===== config.mk =====
export PLATFORM = asap7
export DESIGN_NAME = vend_fsm_multi
export DESIGN_NICKNAME = d
export VERILOG_FILES = /design/src/rtl/vend_fsm_multi.sv
export SDC_FILE = /design/constraint.sdc
export NUM_CORES = 1
export LEC_CHECK = 0
export BUFFER_PORTS_ARGS = -buffer_cell BUFx4_ASAP7_75t_R
export CORE_ASPECT_RATIO = 0.6
export CORE_MARGIN = 1
export CORE_UTILIZATION = 55
export CORNER = BC
export DETAILED_ROUTE_END_ITERATION = 12
export PLACE_DENSITY = 0.76
export SYNTH_ARGS = -nofsm -noshare
export SYNTH_HDL_FRONTEND = slang
export SYNTH_SLANG_ARGS = --single-unit

===== constraint.sdc =====
# times in ps, capacitances in fF
create_clock -name clk -period 1265 [get_ports clk]
set_input_delay 253 -clock clk [delete_from_list [all_inputs] [get_ports clk]]
set_output_delay 253 -clock clk [all_outputs]
set_load 0.5 [all_outputs]

===== src/rtl/vend_fsm_multi.sv =====
// Multi-product vending controller: coin credit accumulation, per-product stock,
// cancel/refund, inactivity auto-refund and a fixed-length dispense hold.
module vend_fsm_multi #(
    parameter int N_PROD     = 4,
    parameter int COIN1      = 30,
    parameter int COIN2      = 50,
    parameter int COIN3      = 100,
    parameter int PRICE_BASE = 60,
    parameter int PRICE_STEP = 10,
    parameter int MAX_CREDIT = 300,
    parameter int CREDIT_W   = 10,
    parameter int STOCK_INIT = 8,
    parameter int STOCK_W    = 4,
    parameter int TIMEOUT    = 1000,
    parameter int VEND_HOLD  = 4,
    localparam int SEL_W     = (N_PROD > 1) ? $clog2(N_PROD) : 1
) (
    input  logic                clk,
    input  logic                reset,
    input  logic [1:0]          coin_in,
    input  logic                sel_valid,
    input  logic [SEL_W-1:0]    sel_id,
    input  logic                cancel,
    input  logic                restock,
    output logic                purchase,
    output logic [SEL_W-1:0]    purchase_id,
    output logic                ret_valid,
    output logic [CREDIT_W-1:0] ret,
    output logic [CREDIT_W-1:0] credit,
    output logic [N_PROD-1:0]   sold_out,
    output logic                accepting
);

    localparam int TIMER_W = $clog2(TIMEOUT + 1);
    localparam int HOLD_W  = (VEND_HOLD > 1) ? $clog2(VEND_HOLD) : 1;

    localparam logic [SEL_W:0]      N_PROD_L   = (SEL_W + 1)'(N_PROD);
    localparam logic [CREDIT_W:0]   MAX_CRED_L = (CREDIT_W + 1)'(MAX_CREDIT);
    localparam logic [TIMER_W-1:0]  TIMER_LAST = TIMER_W'(TIMEOUT - 1);
    localparam logic [HOLD_W-1:0]   HOLD_LAST  = HOLD_W'(VEND_HOLD - 1);
    localparam logic [STOCK_W-1:0]  STOCK_FULL = STOCK_W'(STOCK_INIT);

    typedef enum logic [1:0] {
        S_IDLE,
        S_CREDIT,
        S_DISPENSE
    } state_t;

    state_t               state_q, state_d;
    logic [CREDIT_W-1:0]  credit_q, credit_d;
    logic [CREDIT_W-1:0]  ret_q, ret_d;
    logic                 ret_valid_q, ret_valid_d;
    logic                 purchase_q, purchase_d;
    logic [SEL_W-1:0]     purchase_id_q, purchase_id_d;
    logic [STOCK_W-1:0]   stock_q [N_PROD];
    logic [STOCK_W-1:0]   stock_d [N_PROD];
    logic [TIMER_W-1:0]   timer_q, timer_d;
    logic [HOLD_W-1:0]    hold_q, hold_d;

    logic [CREDIT_W-1:0]  cv;
    logic [CREDIT_W:0]    sum;
    logic                 over;
    logic [CREDIT_W-1:0]  eff;
    logic [CREDIT_W-1:0]  bounce;
    logic                 sel_in_range;
    logic [SEL_W-1:0]     sel_idx;
    logic [CREDIT_W-1:0]  price;
    logic                 can_buy;
    logic                 activity;

    // Coin valuation and credit-ceiling check shared by every non-dispense path.
    always_comb begin
        unique case (coin_in)
            2'b01:   cv = CREDIT_W'(COIN1);
            2'b10:   cv = CREDIT_W'(COIN2);
            2'b11:   cv = CREDIT_W'(COIN3);
            default: cv = '0;
        endcase
        sum          = {1'b0, credit_q} + {1'b0, cv};
        over         = (sum > MAX_CRED_L);
        eff          = over ? credit_q : sum[CREDIT_W-1:0];
        bounce       = over ? cv : '0;
        sel_in_range = ({1'b0, sel_id} < N_PROD_L);
        sel_idx      = sel_in_range ? sel_id : '0;
        price        = CREDIT_W'(PRICE_BASE) + CREDIT_W'(PRICE_STEP) * CREDIT_W'(sel_idx);
        can_buy      = sel_valid && sel_in_range && (stock_q[sel_idx] != '0) && (eff >= price);
        activity     = (coin_in != 2'b00) || sel_valid || cancel;
    end

    always_comb begin
        // NOTE: every signal assigned here gets a default first, so no path can infer a latch.
        state_d       = state_q;
        credit_d      = credit_q;
        ret_d         = '0;
        purchase_d    = 1'b0;
        purchase_id_d = purchase_id_q;
        stock_d       = stock_q;
        timer_d       = '0;
        hold_d        = '0;

        unique case (state_q)
            S_DISPENSE: begin
                ret_d = cv;
                if (hold_q == HOLD_LAST) begin
                    state_d = S_IDLE;
                end else begin
                    hold_d = hold_q + 1'b1;
                end
            end
            default: begin
                if (cancel) begin
                    ret_d    = eff + bounce;
                    credit_d = '0;
                    state_d  = S_IDLE;
                end else if (can_buy) begin
                    purchase_d       = 1'b1;
                    purchase_id_d    = sel_idx;
                    stock_d[sel_idx] = stock_q[sel_idx] - 1'b1;
                    ret_d            = eff - price + bounce;
                    credit_d         = '0;
                    state_d          = S_DISPENSE;
                end else begin
                    credit_d = eff;
                    ret_d    = bounce;
                    if (eff == '0) begin
                        state_d = S_IDLE;
                    end else if (activity) begin
                        state_d = S_CREDIT;
                    end else if (timer_q == TIMER_LAST) begin
                        // Inactivity expired: hand back everything held.
                        ret_d    = credit_q;
                        credit_d = '0;
                        state_d  = S_IDLE;
                    end else begin
                        timer_d = timer_q + 1'b1;
                        state_d = S_CREDIT;
                    end
                end

                if (state_q == S_IDLE && coin_in == 2'b00 && restock) begin
                    for (int i = 0; i < N_PROD; i++) stock_d[i] = STOCK_FULL;
                end
            end
        endcase

        ret_valid_d = (ret_d != '0);
    end

    always_ff @(posedge clk) begin
        if (reset) begin
            state_q       <= S_IDLE;
            credit_q      <= '0;
            ret_q         <= '0;
            ret_valid_q   <= 1'b0;
            purchase_q    <= 1'b0;
            purchase_id_q <= '0;
            timer_q       <= '0;
            hold_q        <= '0;
            // NOTE: the stock array is architectural state with a defined reset value, so unlike a RAM it is reset here.
            for (int i = 0; i < N_PROD; i++) stock_q[i] <= STOCK_FULL;
        end else begin
            // NOTE: non-blocking assignments so every register samples pre-edge values.
            state_q       <= state_d;
            credit_q      <= credit_d;
            ret_q         <= ret_d;
            ret_valid_q   <= ret_valid_d;
            purchase_q    <= purchase_d;
            purchase_id_q <= purchase_id_d;
            timer_q       <= timer_d;
            hold_q        <= hold_d;
            for (int i = 0; i < N_PROD; i++) stock_q[i] <= stock_d[i];
        end
    end

    always_comb begin
        for (int i = 0; i < N_PROD; i++) sold_out[i] = (stock_q[i] == '0);
    end

    assign purchase    = purchase_q;
    assign purchase_id = purchase_id_q;
    assign ret_valid   = ret_valid_q;
    assign ret         = ret_q;
    assign credit      = credit_q;
    assign accepting   = (state_q != S_DISPENSE);

endmodule


After elaboration in Yosys (flattened, before gate mapping). Cells that the tools add are included. W data, S select, Z words.

Register bits: 54. Bits in latches: 0. Bits in writable memories: 0. Bits in read-only memories: 0. Bits of input ports: 9. Logic and storage cells: 91. Memories kept: 0.

$add $sub $neg: 8. Multiply operators: 1. Divide/modulo/power cells: 0. $lt $le $gt $ge: 4. Eq/ne operators: 9. Shifts and indexed selects: 0. Muxes and demuxes: 31. Bitwise operators: 3. Reduce and logical (&&, ||, !) cells: 23.

Operators by type and width (count): $mux W10 (13); $mux W16 (3); $pmux W7 S3 (1); $add A10 B10 Y10 (2); $bwmux W16 (1); $logic_not A4 Y1 (4); $mux W4 (3); $add A10 B10 Y11 (1); $gt A11 B9 Y1 const B (1); $add A10 B1 Y10 const B (1); $eq A10 B10 Y1 const B (1); $ge A10 B7 Y1 (1); $logic_not A10 Y1 (1); $reduce_bool A10 Y1 (1); $sub A10 B7 Y10 (1); $bmux W4 S2 (1); $demux W4 S2 (1); $eq A2 B2 Y1 const B (4); $mux W2 (4); $add A6 B6 Y7 const A (1); $reduce_or A7 Y1 (1); $reduce_and A3 Y1 (2); $reduce_or A3 Y1 (2); $logic_and A1 B1 Y1 (5); 15 further kinds (23).

Logic depth before layout (Yosys ltp). Gate-level depths: netlist of the first run.

Depth in word-level cells: 12. Depth in mapped cells: 28.

Worst setup path after synthesis of the first run. OpenSTA, ideal clock, no wires.

Kind: input -> register. Start point: input coin_in[0]. End point: register ret_valid_q, in the netlist ret_valid. Setup time: 11.5 ps. Arrival time: 850.5 ps. Setup slack: 403.1 ps. Stages: 28. Cell sequence: BUFx6f -> XNOR2x2 -> NOR2x1 -> FAx1 -> OR2x2 -> MAJx2 -> AO21x1 -> BUFx3 -> NOR3x1 -> OR2x2 -> AO32x2 -> BUFx6f -> AO21x1 -> BUFx2 -> FAx1 -> INVx1 -> FAx1 -> MAJx2 -> MAJx2 -> MAJx2 -> MAJx2 -> NAND2x1 -> OAI21x1 -> AO21x1 -> XOR2x2 -> AOI21x1 -> AND5x1 -> AOI21x1.

Longest elaborated chain between the ends: 12. Elaborated cells on any way between the ends: 24.

Ends and longest elaborated chain: from (decl) (line 20) `input logic [1:0] coin_in,`; branches (longest 10 deep; another with $add A10 B10 Y11); $mux W10 (*) (line 101) `unique case (state_q)`; $reduce_bool A10 Y1 (*) (line 146) `ret_valid_d = (ret_d != '0);`; to (signal assigned) (line 166) `ret_valid_q <= ret_valid_d;`; to (decl) (line 52) `logic ret_valid_q, ret_valid_d;`.

Mark *: on every way between the ends. A chain may end at the register's enable or synchronous reset.

Worst setup path in the final report of the first run. Same ends and word-level chain as after synthesis.

==> flow_summary.json, run 1 <==
{
  "drt_iter0_markers": 180,
  "rsz0062_at_grt": "false",
  "max_cap_violations": 0,
  "finalInstanceArea_um2": 67.9,
  "fillers": 601,
  "total_power_mw": 0.192,
  "drt_pass1_iterations": 4,
  "diodes": 0,
  "min-delay-path-class": "reg -> reg",
  "num_vias": 4933,
  "drt_wl_total_mm": 1.38,
  "ys_seq_elements": 52,
  "drc": 0,
  "status": "complete, no violations",
  "hold_viol_final": 0,
  "grt_max_degree": 25,
  "areaGrowthSynthToFinish_pct": 4.82,
  "critPathKind": "in -> reg",
  "slew_viol_final": 0,
  "whs_ps": 44.0,
  "endpoint_kind": "flip-flop",
  "grt_use_total_pct": 9.85,
  "cts_setup_buffers": 0,
  "fmax_ghz": 1.12,
  "cts_hold_buf": 0,
  "synth_area_um2": 64.8,
  "gp_congestion": 0.608,
  "root_buffer": "BUFx4",
  "path_max_fanout": 20,
  "crit_start": "coin_in[0]",
  "tightestPinTransition_ps": 123,
  "max_slew_margin_pct": 61.6,
  "drive_above_1_share_pct": 36.6,
  "vias_per_cell": 8.18,
  "hold_depth": 1,
  "die_w_um": 16.0,
  "final_util_pct": 60.1,
  "cp-endpoint": "ret_valid",
  "dp_cells": 595,
  "irDropWorstVdd_uv": 734,
  "crit_required_ps": 1298,
  "setup_violations": 0,
  "h-tree-depth": 2,
  "cts.sinks": 52,
  "async_flop_share_pct": 0,
  "start_util_pct": 57.4,
  "dp_hpwl_mm": 1.08,
  "synthCells": 536,
  "drtAntennaViolNets": 0,
  "clk_path_buf_depth": 2,
  "min_period_ps": 892,
  "p_leak_nw": 45.9,
  "avgRoutedWirePerCell_um": 2.28,
  "regToRegSetupSlack_ps": 568,
  "grt_pass1_wl_mm": 2.15,
  "worst_ep_arrival_time_ps": 926,
  "clkLatencyLatePin_ps": 45,
  "timing.final.crit_share_pct": 70.5,
  "yosys_warnings": 1,
  "ys.flop_type": "DFFHQNx1",
  "instances_no_fill": 603,
  "r2r_start": "credit[1]",
  "io_buffers": 35,
  "setup_tns_ps": 0,
  "dpl_cell_area_um2": 66.7,
  "worst_setup_path_start_kind": "primary input",
  "cts.clk_slew.worst_paths_ps": 22,
  "yosysSeqAreaShare_pct": 23.4,
  "clock_skew_ps": 3.44,
  "die_h_um": 10.4,
  "cts_tree": "built",
  "synth_cell_types": 54,
  "grt_overflow": 0,
  "first_global_vias": 4217,
  "cts_buffers": 5,
  "num_io_pins": 38,
  "powerDensity_nw_per_um2": 2830,
  "fp-row-count": 30,
  "cts-resized-gates": 0,
  "post-place-ws_ps": 331,
  "timing.rr.end": "ret_valid",
  "reg2regPathDepth": 25,
  "nets": 560,
  "syn_area_per_cell_um2": 0.121,
  "die_area_um2": 167,
  "setup_ws_ps": 373,
  "coreArea_um2": 113
}
-- placed cells by master (no fill, tap or decap), types with 2 or more instances in the layout --
master | Yosys | layout
XNOR2x2 | 17 | 17
INVx2 | 2 | 2
XNOR2x1 | 3 | 3
OA211x2 | 26 | 26
AO32x1 | 5 | 5
AND3x1 | 23 | 23
AOI221x1 | 3 | 3
MAJx2 | 13 | 13
NAND2x2 | 2 | 2
OA21x2 | 24 | 24
OAI21x1 | 12 | 12
AOI22x1 | 4 | 4
AOI21x1 | 11 | 11
OR2x2 | 17 | 17
TIELOx1 | 1 | 2
AND3x4 | 2 | 2
OAI22x1 | 10 | 10
AOI211x1 | 3 | 3
AND5x1 | 2 | 2
NAND3x1 | 2 | 2
INVx1 | 61 | 61
NAND2x1 | 32 | 32
OA31x2 | 4 | 4
OR3x1 | 22 | 22
AO21x1 | 32 | 32
AO211x2 | 3 | 3
AO31x2 | 2 | 2
OR4x1 | 9 | 9
NOR3x1 | 2 | 2
XOR2x2 | 7 | 7
BUFx4 | 1 | 40
AO22x1 | 2 | 2
AND2x2 | 27 | 27
FAx1 | 9 | 9
DFFHQNx1 | 52 | 52
AND4x1 | 10 | 10
NOR2x1 | 31 | 31
-- critical path, stage by stage --
cell	delay [ps]
BUFx4	28
XNOR2x2	42
NOR2x1	18
FAx1	39
OR2x2	32
MAJx2	21
AO21x1	31
NOR3x1	27
OR2x2	24
AO32x2	38
AND3x1	25
XNOR2x2	26
INVx1	14
FAx1	49
INVx1	21
FAx1	27
MAJx2	27
MAJx2	23
MAJx2	21
MAJx2	22
NAND2x1	12
OAI21x1	9
AO21x1	18
XOR2x2	24
AOI21x1	9
AND5x1	19
AOI21x1	8
-- sequential cells by signal, indices dropped and copies added, names as in the netlist --
register / cells
credit: 9
hold_q: 2
purchase: 1
purchase_id: 2
ret: 9
ret_valid: 1
state_q: 2
stock_q: 16
timer_q: 10
-- report_power, final --
group	switching [mW]	internal [mW]
clock network	0.0203	0.0229
registers	0.00362	0.0650
logic	0.0403	0.0396
-- per-layer routing --
layer | up-vias | GRT usage, % | wire (µm)
M7 | - | 0 | 0
M6 | 0 | 0 | 0
M5 | 0 | 0.870 | 10
M4 | 22 | 3.25 | 211
M3 | 433 | 16.4 | 572
M2 | 2646 | 27.5 | 580
M1 | 1832 | - | -
-- logic make-up after synthesis --
logic type | count (synthesis) | synth area share [%]
simple gates | 186 | 26.9
compound gates | 146 | 27.6
buf+inv | 102 | 9.77
flops | 52 | 23.4
xor+xnor | 27 | 6.76
fa+ha+maj | 22 | 5.47
other cells | 1 | 0.0676
-- synthesized netlist by cell type, types with 3 or more instances --
cell / n / area, µm²
XOR2x2: 7 / 1.12
OAI21x1: 12 / 1.40
OR2x2: 17 / 1.49
INVx1: 61 / 2.67
AOI22x1: 4 / 0.583
XNOR2x2: 17 / 2.73
BUFx3: 9 / 0.787
AND2x2: 27 / 2.36
AO211x2: 3 / 0.700
AOI221x1: 3 / 0.612
BUFx6f: 6 / 0.875
AND4x1: 10 / 1.02
AOI21x1: 11 / 1.28
FAx1: 9 / 1.84
OA31x2: 4 / 0.875
AOI211x1: 3 / 0.525
OA21x2: 24 / 2.45
NOR2x1: 31 / 2.71
OAI22x1: 10 / 1.46
BUFx2: 19 / 1.39
AND3x1: 23 / 2.01
DFFHQNx1: 52 / 15.2
OR3x1: 22 / 1.92
OA211x2: 26 / 3.03
AO21x1: 32 / 2.80
XNOR2x1: 3 / 0.525
NAND2x1: 32 / 2.80
OR4x1: 9 / 0.919
MAJx2: 13 / 1.71
AO32x1: 5 / 0.583
-- area by class of cell --
cell class	instances	area, µm²	share of cell area [%]
clock buffers	8	1.14	1.68
inverters	65	2.95	4.34
multi-input cells	381	43.2	63.7
well taps	60	1.75	2.58
repair buffers	35	3.57	5.26
flip-flops and latches	52	15.2	22.3
tie cells	2	0.0875	0.129
-- how the worst min path moves through the flow --
stage                            to      start
after floorplan           hold_q[0]  hold_q[0]
after global placement    hold_q[0]  hold_q[0]
after detailed placement  hold_q[0]  hold_q[0]
after CTS                 hold_q[0]  hold_q[0]
after global routing      hold_q[0]  hold_q[0]
final                     hold_q[0]  hold_q[0]
(Power assumes the default switching activity.)
==> run 2: changes to the inputs <==
- PLACE_DENSITY: 0.76 -> 0.79
- clock period: 1265 -> 777 ps (I/O delays scaled with it)
==> flow_summary.json, run 2 (same netlist as run 1, synthesis figures left out) <==
{
  "status": "complete, no violations",
  "largestRegisters": "stock_q (16), timer_q (10)",
  "setup_ws_ps": 59.5,
  "fp-row-count": 30,
  "drt_pass1_iterations": 3,
  "areaGrowthSynthToFinish_pct": 5.34,
  "slew_viol_final": 0,
  "max_slew_margin_pct": 63.1,
  "dp_hpwl_mm": 1.10,
  "m3_length_um": 584,
  "clkPwrFrac_pct": 18.3,
  "drt_iter0_markers": 187,
  "gp_congestion": 0.609,
  "m4WireLength_um": 237,
  "timing.rr.end": "ret_valid",
  "grt_pass1_wl_mm": 2.20,
  "crit_required_ps": 812,
  "pwr-share-comb_pct": 44.4,
  "largest_register_ffs": 16,
  "vias_per_cell": 8.10,
  "post-place-ws_ps": 8.59,
  "final_common_cell": "INVx1",
  "die_w_um": 16.0,
  "reg2regPathDepth": 25,
  "tightestPinTransition_ps": 118,
  "fillers": 596,
  "io_buffers": 35,
  "min_period_ps": 718,
  "regMostFlops": "stock_q",
  "setup_violations": 0,
  "drt_wl_total_mm": 1.39,
  "r2r_start": "credit[2]",
  "root_buffer": "BUFx4",
  "final_cell_mix": "INVx1 (61), DFFHQNx1 (52), BUFx4 (40)",
  "nets": 568,
  "die_h_um": 10.4,
  "regToRegSetupSlack_ps": 119,
  "multi_input_comb_area_um2": 43.2,
  "h-tree-depth": 2,
  "setup_tns_ps": 0,
  "register_area_um2": 15.2,
  "max_cap_violations": 0,
  "first_global_vias": 4320,
  "clock_skew_ps": 3.59,
  "p_switching_mw": 0.107,
  "drc": 0,
  "drtAntennaViolNets": 0,
  "rsz0062_at_grt": "false",
  "path_common_cell": "MAJx2",
  "switching_share_pct": 36.0,
  "cts-resized-gates": 0,
  "clkLatencyLatePin_ps": 45,
  "grt_overflow": 0,
  "grt_max_degree": 25,
  "p_leak_nw": 46.3,
  "cts_buffers": 5,
  "min-delay-path-class": "reg -> reg",
  "num_vias": 4951,
  "cts_tree": "built",
  "diodes": 0,
  "cts_setup_buffers": 0,
  "num_io_pins": 38,
  "cp-endpoint": "ret_valid",
  "hold_viol_final": 0,
  "worst_ep_arrival_time_ps": 752,
  "worst_setup_path_start_kind": "primary input",
  "cts.sinks": 52,
  "die_area_um2": 167,
  "irDropWorstVdd_uv": 1410,
  "avgRoutedWirePerCell_um": 2.28,
  "crit_start": "coin_in[0]",
  "critPathKind": "in -> reg",
  "start_util_pct": 57.4,
  "cts_hold_buf": 0,
  "grt_use_total_pct": 10.1,
  "timing.final.crit_share_pct": 92.3,
  "cp_slowest_cell": "FAx1",
  "fmax_ghz": 1.39,
  "powerDensity_nw_per_um2": 4370,
  "clk_path_buf_depth": 2,
  "p_seq_share_pct": 37.3,
  "drive_above_1_share_pct": 37.6,
  "max_stage_delay_ps": 46,
  "wl_m2_um": 554,
  "path_max_fanout": 14,
  "cts.clk_slew.worst_paths_ps": 23,
  "coreArea_um2": 113,
  "endpoint_kind": "flip-flop",
  "internal_power_mw": 0.190
}
[run 2: cell types whose count changed in the layout (fill, tap and decap cells not counted), sizes merged]
cell / previous run / this run
INV: 65 / 67
BUF: 43 / 49
[run 2: area by class of cell]
| cell class | instances | area share [%] |
|---|---|---|
| Timing Repair Buffer | 43 | 6.26 |
| Multi-Input combinational cell | 381 | 63.4 |
| Inverter | 65 | 4.32 |
| Tie cell | 2 | 0.128 |
| Clock buffer | 6 | 0.855 |
| Tap cell | 60 | 2.57 |
| Sequential cell | 52 | 22.2 |
| Clock inverter | 2 | 0.278 |
[run 2: power by group through the flow]
| stage | sequential [mW] | combinational (mW) | clock [mW] |
|---|---|---|---|
| after floorplan | 0.112 | 0.119 | 0 |
| after global placement | 0.115 | 0.130 | 0 |
| after detailed placement | 0.115 | 0.131 | 0 |
| after CTS | 0.111 | 0.131 | 0.0554 |
| after global routing | 0.111 | 0.137 | 0.0575 |
| final | 0.111 | 0.132 | 0.0545 |
[run 2: how the worst min path moves through the flow]
stage               from   endpoint  slack [ps]  cells past startpoint
6_report       hold_q[0]  hold_q[0]          44                      1
2_1_floorplan  hold_q[0]  hold_q[0]          41                      1
3_5_place_dp   hold_q[0]  hold_q[0]          43                      1
3_3_place_gp   hold_q[0]  hold_q[0]          42                      1
4_1_cts        hold_q[0]  hold_q[0]          44                      1
5_1_grt        hold_q[0]  hold_q[0]          45                      1
[run 2: stage by stage]
stage / cell area (µm²) / instances / util, % / hold WS [ps] / power [mW]
floorplan: 64.8 / 537 / - / 41.3 / 0.231
global placement: 67.4 / 603 / 59.8 / 42.5 / 0.245
detailed placement: 67.4 / 603 / 59.8 / 43.0 / 0.246
CTS: 68.2 / 611 / 60.4 / 44.0 / 0.298
global route: 68.2 / 611 / 60.4 / 45.1 / 0.305
finish: 68.2 / 611 / 60.4 / 44.0 / 0.298
[run 2: routing by layer]
layer	track usage (%)	part of all wire, %
M5	1.14	1.1
M2	27.0	40
M4	4.39	17
M3	16.8	42
M7	0	0
M6	0	0
[run 2: worst max-delay path, delay by kind of cell]
kind	cells	cell delay (ps)
xor gates and xnor gates	3	77
AOI/OAI and AO/OA	7	119
buffers and inverters	4	73
adders and majority gates	7	191
and+or+nand+nor	7	130
==> run 3: changes to the inputs <==
- CTS_BUF_LIST: default -> BUFx8_ASAP7_75t_R
- SKIP_LAST_GASP: default -> 1
==> flow_summary.json, run 3 (same netlist as run 1, synthesis figures left out) <==
{
  "clock_skew_ps": 2.55,
  "drive_above_1_share_pct": 37.4,
  "root_buffer": "BUFx8",
  "slew_viol_final": 0,
  "finalInstanceArea_um2": 68.5,
  "avgRoutedWirePerCell_um": 2.27,
  "fillers": 588,
  "cts_hold_buf": 0,
  "die_h_um": 10.4,
  "min_period_ps": 725,
  "reg2regPathDepth": 25,
  "dpl_cell_area_um2": 67.4,
  "cts.clk_slew.worst_paths_ps": 15,
  "min-delay-path-class": "reg -> reg",
  "grt_max_degree": 25,
  "timing.rr.end": "ret_valid",
  "regMostFlops": "stock_q",
  "diodes": 0,
  "nets": 568,
  "timing.final.crit_share_pct": 93.3,
  "critPathKind": "in -> reg",
  "grt_pass1_wl_mm": 2.20,
  "cts-resized-gates": 0,
  "crit_required_ps": 813,
  "regToRegSetupSlack_ps": 120,
  "vias_per_cell": 8.11,
  "cts.sinks": 52,
  "largest_register_ffs": 16,
  "hp-start": "hold_q[0]",
  "drt_pass1_iterations": 4,
  "endpoint_kind": "flip-flop",
  "worst_setup_path_start_kind": "primary input",
  "hold_viol_final": 0,
  "die_area_um2": 167,
  "final_common_cell": "INVx1",
  "largestRegisters": "stock_q (16), timer_q (10)",
  "max_slew_margin_pct": 63.0,
  "start_util_pct": 57.4,
  "first_global_vias": 4327,
  "num_io_pins": 38,
  "hold_path_end": "hold_q[0]",
  "drc": 0,
  "worst_ep_arrival_time_ps": 762,
  "dp_hpwl_mm": 1.10,
  "path_max_fanout": 19,
  "max_cap_violations": 0,
  "drt_iter0_markers": 179,
  "h-tree-depth": 2,
  "setup_tns_ps": 0,
  "fp-row-count": 30,
  "io_buffers": 35,
  "tightestPinTransition_ps": 118,
  "clkLatencyLatePin_ps": 38,
  "rsz0062_at_grt": "false",
  "grt_overflow": 0,
  "final_cell_mix": "INVx1 (62), DFFHQNx1 (52), BUFx4 (35)",
  "powerDensity_nw_per_um2": 4550,
  "drt_wl_total_mm": 1.39,
  "cts_buffers": 5,
  "setup_violations": 0,
  "r2r_start": "credit[2]",
  "whs_ps": 43.7,
  "die_w_um": 16.0,
  "hold_depth": 1,
  "irDropWorstVdd_uv": 1370,
  "cts_setup_buffers": 0,
  "p_leak_nw": 46.7,
  "num_vias": 4957,
  "cts_tree": "built",
  "gp_congestion": 0.609,
  "areaGrowthSynthToFinish_pct": 5.85,
  "grt_use_total_pct": 10.1,
  "drtAntennaViolNets": 0,
  "coreArea_um2": 113,
  "clk_path_buf_depth": 2,
  "status": "complete, no violations",
  "fmax_ghz": 1.38
}
run 3: cell types whose count changed in the layout (fill, tap and decap cells not counted), sizes merged:
cell	previous run	this run
INV	67	68
BUF	49	48
run 3: worst max-delay path, stage by stage:
cell and delay, ps:
BUFx4 17, BUFx3 28, FAx1 38, BUFx3 23, XNOR2x1 18, XOR2x2 34
OR3x1 18, AO211x2 25, AO32x2 40, AND3x1 25, XNOR2x2 26, INVx1 13
FAx1 46, INVx1 21, FAx1 26, MAJx2 26, MAJx2 22, MAJx2 21
MAJx2 23, NAND2x1 12, OAI21x1 9, AO21x1 18, XOR2x2 20, AOI21x1 11
AND5x1 29, AOI21x1 9
run 3: worst max-delay path by stage:
stage,start,to,cells past startpoint
floorplan,coin_in[0],ret_valid,28
global placement,coin_in[0],ret_valid,28
detailed placement,coin_in[0],ret_valid,26
CTS,coin_in[0],ret_valid,26
global route,coin_in[0],ret_valid,25
finish,coin_in[0],ret_valid,26
run 3: layout make-up:
type	instances	area, µm²	share of cell area, %
repair buffers	43	4.27	6.23
well taps	60	1.75	2.55
clock buffers	5	0.875	1.28
multi-input cells	381	43.2	63.1
inverters	65	2.95	4.30
clock inverters	3	0.233	0.340
tie cells	2	0.0875	0.128
flip-flops and latches	52	15.2	22.1
run 3: stage by stage:
stage / setup WS, ps / total power, mW / instances / utilization (%)
3_3_place_gp: 20.4 / 0.245 / 603 / 59.8
3_5_place_dp: 8.59 / 0.246 / 603 / 59.8
2_1_floorplan: 12.7 / 0.231 / 537 / -
5_1_grt: 38.5 / 0.320 / 611 / 60.7
4_1_cts: 56.8 / 0.311 / 611 / 60.7
6_report: 51.9 / 0.312 / 611 / 60.7
run 3: where the power goes:
| group | switching, mW | internal (mW) | total (mW) | leakage [nW] |
|---|---|---|---|---|
| registers | 0.00506 | 0.107 | 0.112 | 8.37 |
| logic | 0.0669 | 0.0653 | 0.132 | 37.4 |
| clock network | 0.0366 | 0.0316 | 0.0681 | 0.924 |
| total | 0.108 | 0.203 | 0.312 | 46.7 |
run 3: per-layer routing:
layer / GRT usage [%] / vias up / wire (µm)
M1: - / 1847 / -
M2: 27.2 / 2638 / 549
M3: 16.8 / 443 / 580
M4: 4.29 / 29 / 244
M5: 0.995 / 0 / 14
M6: 0 / 0 / 0
M7: 0 / - / 0
